### config.mk
export PLATFORM = ihp-sg13g2
export DESIGN_NAME = idex_operand_stage
export DESIGN_NICKNAME = d
export VERILOG_FILES = /design/src/rtl/idex_operand_stage.sv
export SDC_FILE = /design/constraint.sdc
export NUM_CORES = 1
export LEC_CHECK = 0
export BUFFER_PORTS_ARGS = -buffer_cell sg13g2_buf_2
export CORE_ASPECT_RATIO = 0.8
export CORE_MARGIN = 20
export CORE_UTILIZATION = 36
export CTS_CLUSTER_SIZE = 7
export DETAILED_ROUTE_END_ITERATION = 10
export SETUP_SLACK_MARGIN = 0.5
export SLEW_MARGIN = 20
export SYNTH_ARGS = -nofsm -noshare
export SYNTH_HDL_FRONTEND = slang
export SYNTH_SLANG_ARGS = --single-unit
### constraint.sdc
create_clock -name Clk -period 1.7 [get_ports Clk]
set_clock_uncertainty 0.15 [all_clocks]
set_input_delay 0 -clock Clk [delete_from_list [all_inputs] [get_ports Clk]]
set_output_delay 0 -clock Clk [all_outputs]
set_load 0.05 [all_outputs]
### src/rtl/idex_operand_stage.sv
// ID/EX pipeline register with EX/MEM and MEM/WB operand forwarding, shamt/immediate
// operand selection and load-use hazard detection feeding the EX-stage ALU.
module idex_operand_stage #(
   parameter int DATA_W = 32,
   parameter int RA_W   = 5
) (
   input  logic              Clk,
   input  logic              Reset,
   input  logic [DATA_W-1:0] IdRsData,
   input  logic [DATA_W-1:0] IdRtData,
   input  logic [DATA_W-1:0] IdImm,
   input  logic [4:0]        IdShamt,
   input  logic [RA_W-1:0]   IdRs,
   input  logic [RA_W-1:0]   IdRt,
   input  logic [RA_W-1:0]   IdRd,
   input  logic              IdUsesRt,
   input  logic [3:0]        IdALUCtrl,
   input  logic              IdALUSrc,
   input  logic              IdShiftSrc,
   input  logic              IdRegDst,
   input  logic              IdRegWrite,
   input  logic              IdMemRead,
   input  logic              IdMemWrite,
   input  logic              IdMemToReg,
   input  logic              Flush,
   input  logic              Hold,
   input  logic              ExMemRegWrite,
   input  logic [RA_W-1:0]   ExMemRw,
   input  logic [DATA_W-1:0] ExMemResult,
   input  logic              MemWbRegWrite,
   input  logic [RA_W-1:0]   MemWbRw,
   input  logic [DATA_W-1:0] MemWbData,
   output logic [DATA_W-1:0] BusA,
   output logic [DATA_W-1:0] BusB,
   output logic [3:0]        ALUCtrl,
   output logic [DATA_W-1:0] StoreData,
   output logic [RA_W-1:0]   ExRw,
   output logic              ExRegWrite,
   output logic              ExMemRead,
   output logic              ExMemWrite,
   output logic              ExMemToReg,
   output logic              ExValid,
   output logic              LoadUseStall
);

   typedef struct packed {
      logic [DATA_W-1:0] RsData;
      logic [DATA_W-1:0] RtData;
      logic [DATA_W-1:0] Imm;
      logic [4:0]        Shamt;
      logic [RA_W-1:0]   Rs;
      logic [RA_W-1:0]   Rt;
      logic [RA_W-1:0]   Rw;
      logic [3:0]        ALUCtrl;
      logic              ALUSrc;
      logic              ShiftSrc;
      logic              RegWrite;
      logic              MemRead;
      logic              MemWrite;
      logic              MemToReg;
      logic              Valid;
   } stage_t;

   stage_t stage_d, stage_q;

   logic [DATA_W-1:0] fwdA, fwdB;

   always_comb begin
      LoadUseStall = stage_q.Valid & stage_q.MemRead & (stage_q.Rw != '0) &
                     ((stage_q.Rw == IdRs) | (IdUsesRt & (stage_q.Rw == IdRt)));
   end

   // A bubble clears everything, so a squashed slot cannot forward or drive the ALU.
   always_comb begin
      stage_d = stage_q;
      if (Flush) begin
         stage_d = '0;
      end else if (!Hold) begin
         if (LoadUseStall) begin
            stage_d = '0;
         end else begin
            stage_d.RsData   = IdRsData;
            stage_d.RtData   = IdRtData;
            stage_d.Imm      = IdImm;
            stage_d.Shamt    = IdShamt;
            stage_d.Rs       = IdRs;
            stage_d.Rt       = IdRt;
            stage_d.Rw       = IdRegDst ? IdRd : IdRt;
            stage_d.ALUCtrl  = IdALUCtrl;
            stage_d.ALUSrc   = IdALUSrc;
            stage_d.ShiftSrc = IdShiftSrc;
            stage_d.RegWrite = IdRegWrite;
            stage_d.MemRead  = IdMemRead;
            stage_d.MemWrite = IdMemWrite;
            stage_d.MemToReg = IdMemToReg;
            stage_d.Valid    = 1'b1;
         end
      end
   end

   always_ff @(posedge Clk) begin
      if (Reset) begin
         stage_q <= '0;
      end else begin
         stage_q <= stage_d;
      end
   end

   // The younger EX/MEM result wins over MEM/WB; register 0 is hardwired and never forwarded.
   always_comb begin
      fwdA = stage_q.RsData;
      if (ExMemRegWrite && (ExMemRw != '0) && (ExMemRw == stage_q.Rs)) begin
         fwdA = ExMemResult;
      end else if (MemWbRegWrite && (MemWbRw != '0) && (MemWbRw == stage_q.Rs)) begin
         fwdA = MemWbData;
      end
      fwdB = stage_q.RtData;
      if (ExMemRegWrite && (ExMemRw != '0) && (ExMemRw == stage_q.Rt)) begin
         fwdB = ExMemResult;
      end else if (MemWbRegWrite && (MemWbRw != '0) && (MemWbRw == stage_q.Rt)) begin
         fwdB = MemWbData;
      end
   end

   always_comb begin
      BusA       = stage_q.ShiftSrc ? {{(DATA_W-5){1'b0}}, stage_q.Shamt} : fwdA;
      BusB       = stage_q.ALUSrc ? stage_q.Imm : fwdB;
      StoreData  = fwdB;
      ALUCtrl    = stage_q.ALUCtrl;
      ExRw       = stage_q.Rw;
      ExRegWrite = stage_q.RegWrite;
      ExMemRead  = stage_q.MemRead;
      ExMemWrite = stage_q.MemWrite;
      ExMemToReg = stage_q.MemToReg;
      ExValid    = stage_q.Valid;
   end

endmodule

==> qor.csv, run 1 <==
stage;metric;value;unit
outcome;status;complete, but fails checks;
outcome;violations;max-fanout violations, negative setup slack;
min_path;hold_start;Hold;
synth;syn_avg_cell_area;13.84;µm²
critical_path;cp.arrival;1.85;ns
global_routing;grt_pass1_wl;73450;µm
timing;final_max_slew_viol_count;0;
placed_design;place.gp.congestion;0.6284;
timing;rsz0062_at_grt;yes;
critical_path;rr_startpoint;ExRw[1];
min_path;hold_path_depth;5;
critical_path;path_cells;xnor2_1 > nand3_1 > or4_1 > buf_2 > buf_8 > buf_16 > a221oi_1 > buf_2 > o21ai_1 > buf_4;
timing;period_share;117.9;%
cts;cts_buffer_depth;3;
route;drt-total-wl;53500;µm
timing;worst_pin_slew;0.3274;ns
global_routing;grt_pass1_vias;9875;
critical_path;crit_path_end_kind;output port;
placed_design;dp_hpwl;37430;µm
cts;cts.clk_slew.worst_paths;0.03;ns
critical_path;cp-start-kind;register;
critical_path;cp_slowest_cell;or4_1;
critical_path;required;1.55;ns
timing;period_needed;2.004;ns
timing;fmax;498.9;MHz
global_routing;grt_antenna_before_repair;0;
placed_design;place_ws;0.003684;ns
floorplanning;ios;319;
floorplanning;fp.dieH;215.9;µm
final_layout;synthToLayoutAreaGrowth;90.70;%
run;cap_violations;0;
cts;cts_tree;built;
final_layout;drive_above_1_share;34.33;%
route;vias;9995;
route;drt_first_pass_iters;5;
critical_path;criticalPathCategory;reg -> out;
synth;ys_seq_area_share;44.67;%
critical_path;reg2reg_to;stage_q[81];
cts;clock_latency;0.37;ns
global_routing;grt_max_degree;17;
timing;setup_ws;-0.3044;ns
critical_path;critical_path.most_common_cell;buf_2;
timing;setup-violations-final;96;
synth;synth_area;13930;µm²
timing;tns;-17.55;ns
placed_design;port_buffers;318;
min_path;whs_endpoint;stage_q[120];
critical_path;max_stage_delay;0.24;ns
floorplanning;core;37310;µm²
final_layout;diodes;0;
route;vias_per_cell;5.544;
timing;drv_fanout;1;
route;drcViolationCount;0;
synth;synth-main-ff-cell;dfrbpq_1;
final_layout;nFillCells;1609;
timing;slew_headroom;86.94;%
power_and_ir_drop;p_leak;987.2;nW
critical_path;r2r_cells;9;
cts;numCtsBuffers;49;
critical_path;path_max_fanout;8;
global_routing;overflow;0;
placed_design;placed_cells_incl_taps;1495;
route;routedWlPerCell;29.67;µm
cts;cts.sinks;127;
floorplanning;row_count;45;
final_layout;instances_no_fill;1803;
global_routing;grt_use_total;11.60;%
final_layout;post-route-util;71.18;%
floorplanning;die-area;56120;µm²
route;drt_iter0_markers;690;
critical_path;r2r_slack;0.24;ns
synth;synth_cells;1006;
route;ant_nets;0;
synth;ys_warn_count;1;
floorplanning;tapCellCount;0;
timing;hold_viol;0;
power_and_ir_drop;ir_worst_vdd;0.01205;V
synth;synthDistinctLibCells;27;
synth;synth-seq-cells;127;
cts;root_buffer;buf_8;
final_layout;num-nets-final;2009;
min_path;hp-class;in -> reg;
power_and_ir_drop;powerDensity;366.1;nW/µm²
cts;htreeDepth;5;
floorplanning;die_w;259.9;µm
power_and_ir_drop;power.total;9.725;mW
floorplanning;start_util;37.33;%
metrics by stage:
step	area (µm²)	hold WS (ns)
after global placement	18420	0.02313
after floorplan	15760	-0.04026
after CTS	24360	0.002414
after global routing	26560	0.01086
final	26560	0.007800
after detailed placement	18420	0.02607
worst max path at each step:
| stage | start | endpoint | slack, ns | cells past startpoint |
|---|---|---|---|---|
| after floorplan | stage_q[25] | BusA[11] | 0.1 | 7 |
| after global placement | stage_q[20] | BusB[2] | 0.07 | 7 |
| after detailed placement | stage_q[24] | BusA[15] | 0.004 | 8 |
| after CTS | stage_q[22] | BusA[19] | -0.20 | 9 |
| after global routing | stage_q[20] | BusB[29] | -0.36 | 10 |
| final | stage_q[20] | BusB[29] | -0.30 | 10 |
synthesized netlist by cell type (2+ instances only):
cell type	count	area, µm²
o21ai_1	200	1814
nand2_1	188	1364
a221oi_1	64	929.0
and3_1	33	419.1
and2_1	6	54.43
xor2_1	16	232.2
buf_8	4	94.35
nand3_1	3	27.22
nor2b_1	5	45.36
a21oi_1	65	589.7
or4_1	4	58.06
inv_1	158	860.0
nor2_1	15	108.9
dfrbpq_1	127	6222
nand2b_1	4	36.29
nor4_1	4	43.55
a21o_1	7	88.91
buf_4	4	58.06
nor3_1	2	18.14
xnor2_1	11	159.7
buf_2	31	281.2
buf_1	50	362.9
worst max-delay path, delay by kind of cell (launching register included):
family                 cells  cell delay, ns
buffers and inverters      5            0.53
AO/OA/AOI/OAI              2            0.27
flip-flops                 1            0.20
AND/OR/NAND/NOR            2            0.39
XOR/XNOR                   1            0.10
layout make-up:
class | count | area (µm²) | area share, %
repair buffers | 707 | 10480 | 39.47
flip-flops and latches | 127 | 6249 | 23.53
inverters | 158 | 860.0 | 3.238
clock buffers | 52 | 1526 | 5.745
tie cells | 127 | 921.7 | 3.470
clock inverters | 1 | 5.443 | 0.02049
multi-input cells | 631 | 6514 | 24.53
kinds of logic after synthesis:
logic type                synth area share, %
xor gates and xnor gates                2.814
AOI/OAI and AO/OA                       24.65
DFF                                     44.67
buffers and inverters                   11.89
and+or+nand+nor                         15.92
other                                 0.05211
routing by layer:
layer   up-vias  track usage [%]  wire [µm]  part of all wire, %
Metal1     4927                -          -                    -
Metal2     4593            28.16      27170                   51
Metal3      472            19.06      23580                   44
Metal4        3           0.3022       2721                  5.1
Metal5        -                0         28                0.052
cells in the final DEF, fill, tap and decap left out, types with 5 or more instances in the layout:
master,n
xor2_1,16
dlygate4sd3_1,137
dfrbpq_2,15
dfrbpq_1,112
o21ai_1,200
buf_8,105
and3_1,32
a221oi_1,64
a21o_1,7
buf_2,266
tiehi,127
a21oi_2,60
a21oi_1,5
buf_1,114
nand2_1,162
buf_16,67
nand2_2,27
buf_4,70
nor2_1,12
nor2b_1,5
and2_1,6
xnor2_1,11
inv_1,159
flip-flops by register name (all words and copies together), names as in the netlist:
| name | cells |
|---|---|
| ALUCtrl | 4 |
| ExMemRead | 1 |
| ExMemToReg | 1 |
| ExMemWrite | 1 |
| ExRegWrite | 1 |
| ExRw | 5 |
| ExValid | 1 |
| stage_q | 113 |
power by group:
group / internal (mW) / switching (mW) / total [mW]
clock network: 2.81 / 1.16 / 3.96
registers: 4.17 / 0.0449 / 4.21
logic: 0.785 / 0.762 / 1.55
what timing repair did:
action                                 4_1_cts  5_1_grt
setup buffers                               52       66
pin swaps                                   87       89
endpoints found under the hold margin      127        0
setup endpoints to repair                  223      224
hold buffers                               137        0
resized for setup                          263      163
No activity file was read; power rests on OpenSTA's default activity.
==> run 2: changes to the inputs <==
Settings changed: BUFFER_PORTS_ARGS -buffer_cell sg13g2_buf_2 to -buffer_cell sg13g2_buf_1, SKIP_CTS_REPAIR_TIMING from default to 1.
==> run 2 against run 1 <==
The run ends with negative hold slack, max-fanout violations, negative setup slack unresolved. Critical path depth unchanged. Final area down 2.9%. Flip-flop and latch count stayed put. Non-clock buffer count decreased by 40. Via count fell by 2.2%. Register-to-register slack got worse by 0.21 ns. Routed wire length is 3.6% lower. Sequential share of layout area increased by 0.70 points. Largest cell class unchanged. Largest power group unchanged.
==> qor.csv, run 2 (same netlist as run 1, synthesis figures left out) <==
stage;metric;value;unit;change
cts;cts.clk_slew.worst_paths;0.03;ns;about the same
timing;rsz0062_at_grt;yes;;unchanged
power_and_ir_drop;powerDensity;376.8;nW/µm²;was 366.1 nW/µm²
global_routing;grt_pass1_vias;8946;;was 9875
cts;cts_tree;built;;unchanged
final_layout;largest_register;stage_q;;unchanged
run;cap_violations;0;;unchanged
floorplanning;tapCellCount;0;;unchanged
placed_design;dp_hpwl;38190;µm;was 37430 µm
cts;cts_buffer_depth;3;;unchanged
timing;hold_ws;-0.06005;ns;was 0.007800 ns
critical_path;r2r_slack;0.03;ns;was 0.24 ns
power_and_ir_drop;ir_worst_vdd;0.005476;V;was 0.01205 V
global_routing;grt_antenna_before_repair;0;;unchanged
final_layout;num-nets-final;1969;;was 2009
timing;final_max_slew_viol_count;0;;unchanged
timing;fmax;515.4;MHz;was 498.9 MHz
power_and_ir_drop;p_leak;1016;nW;was 987.2 nW
route;drt_first_pass_iters;5;;unchanged
floorplanning;row_count;45;;unchanged
final_layout;synthToLayoutAreaGrowth;85.23;%;was 90.70%
final_layout;drive_above_1_share;20.76;%;was 34.33%
final_layout;final_cell_mix;319 x buf_1, 200 x o21ai_1, 175 x nand2_1;;was 266 x buf_2, 200 x o21ai_1, 162 x nand2_1
cts;htreeDepth;5;;unchanged
global_routing;grt_use_total;10.55;%;was 11.60%
floorplanning;die-area;56120;µm²;unchanged
timing;period_needed;1.940;ns;was 2.004 ns
timing;period_share;114.1;%;was 117.9%
final_layout;layout_commonest_cell;buf_1;;was buf_2
route;vias_per_cell;5.544;;about the same
timing;setup_ws;-0.2404;ns;was -0.3044 ns
cts;clock_latency;0.37;ns;about the same
critical_path;path_max_fanout;6;;was 8
timing;hold_viol;15;;was 0
route;routedWlPerCell;29.25;µm;was 29.67 µm
outcome;violations;negative hold slack, max-fanout violations, negative setup slack;;was max-fanout violations, negative setup slack
floorplanning;die_w;259.9;µm;unchanged
timing;drv_fanout;1;;unchanged
floorplanning;fp.dieH;215.9;µm;unchanged
outcome;status;complete, but fails checks;;unchanged
final_layout;area.sequential;6249;µm²;unchanged
timing;slew_headroom;88.24;%;was 86.94%
final_layout;multiInputGateArea;6461;µm²;was 6514 µm²
cts;cts.sinks;127;;unchanged
timing;tns;-14.15;ns;was -17.55 ns
critical_path;cp.arrival;1.79;ns;was 1.85 ns
critical_path;criticalPathCategory;reg -> out;;unchanged
global_routing;overflow;0;;unchanged
floorplanning;ios;319;;unchanged
placed_design;port_buffers;318;;unchanged
floorplanning;core;37310;µm²;unchanged
route;vias;9774;;was 9995
critical_path;required;1.55;ns;about the same
global_routing;grt_max_degree;17;;unchanged
cts;numCtsBuffers;49;;unchanged
final_layout;largest_reg_flops;113;;unchanged
route;drt-total-wl;51570;µm;was 53500 µm
cts;root_buffer;buf_8;;unchanged
timing;setup-violations-final;95;;was 96
global_routing;grt_pass1_wl;66280;µm;was 73450 µm
floorplanning;start_util;37.33;%;unchanged
route;drt_iter0_markers;654;;was 690
route;ant_nets;0;;unchanged
route;drcViolationCount;0;;unchanged
timing;worst_pin_slew;0.2949;ns;was 0.3274 ns
final_layout;post-route-util;69.14;%;was 71.18%
critical_path;cp-start-kind;register;;unchanged
final_layout;diodes;0;;unchanged
placed_design;place.gp.congestion;0.6405;;was 0.6284
final_layout;nFillCells;1693;;was 1609
critical_path;crit_path_end_kind;output port;;unchanged
min_path;hp-class;in -> reg;;unchanged
run 2: cell count changes in the layout (fill, tap and decap cells not counted), moves of 2 or more:
| cell | previous run | this run |
|---|---|---|
| and2_1 | 6 | 4 |
| and2_2 | 0 | 2 |
| buf_1 | 114 | 319 |
| buf_16 | 67 | 52 |
| buf_2 | 266 | 32 |
| buf_4 | 70 | 17 |
| buf_8 | 105 | 166 |
| dlygate4sd3_1 | 137 | 133 |
| nand2_1 | 162 | 175 |
| nand2_2 | 27 | 14 |
run 2: area by class of cell:
| cell class | count | area share [%] |
|---|---|---|
| clock buffer | 52 | 5.915 |
| clock inverter | 1 | 0.02110 |
| sequential | 127 | 24.22 |
| tie | 127 | 3.573 |
| timing repair buffer | 667 | 37.88 |
| multi-input combinational | 631 | 25.05 |
| inverter | 158 | 3.341 |
run 2: per-stage QoR:
step | instance area (µm²) | power [mW] | cells | setup WS (ns)
after floorplan | 15760 | 4.840 | 1132 | 0.09697
after global placement | 19280 | 5.327 | 1493 | 0.09134
after detailed placement | 19280 | 5.337 | 1493 | 0.07532
after CTS | 20810 | 9.326 | 1546 | -0.3369
after global routing | 25800 | 10.01 | 1763 | -0.3614
final | 25800 | 9.721 | 1763 | -0.2404
run 2: per-layer routing:
layer | vias to the layer above | global-route usage, % | wire [µm]
Metal5 | - | 0 | 84
Metal4 | 13 | 0 | 2641
Metal3 | 381 | 18.93 | 23430
Metal2 | 4531 | 23.81 | 25410
Metal1 | 4849 | - | -
run 2: worst paths after layout:
path	from	end	cells past startpoint
hold / removal	IdUsesRt	ExValid	5
setup reg to reg	ExRw[4]	stage_q[77]	9
hold reg to reg	stage_q[41]	stage_q[41]	2
setup / recovery	stage_q[16]	StoreData[6]	10
run 2: critical path: stages (launching register included):
cell,delay (ns)
dfrbpq_2,0.22
xnor2_1,0.12
nand2_1,0.08
or4_1,0.23
buf_8,0.10
buf_16,0.08
buf_16,0.07
a221oi_1,0.24
buf_1,0.13
a21oi_2,0.04
buf_8,0.10
run 2: report_power, final:
group          internal (mW)  switching (mW)  total [mW]
registers               4.17          0.0474        4.22
clock network           2.81            1.18        3.99
logic                  0.765           0.750        1.52
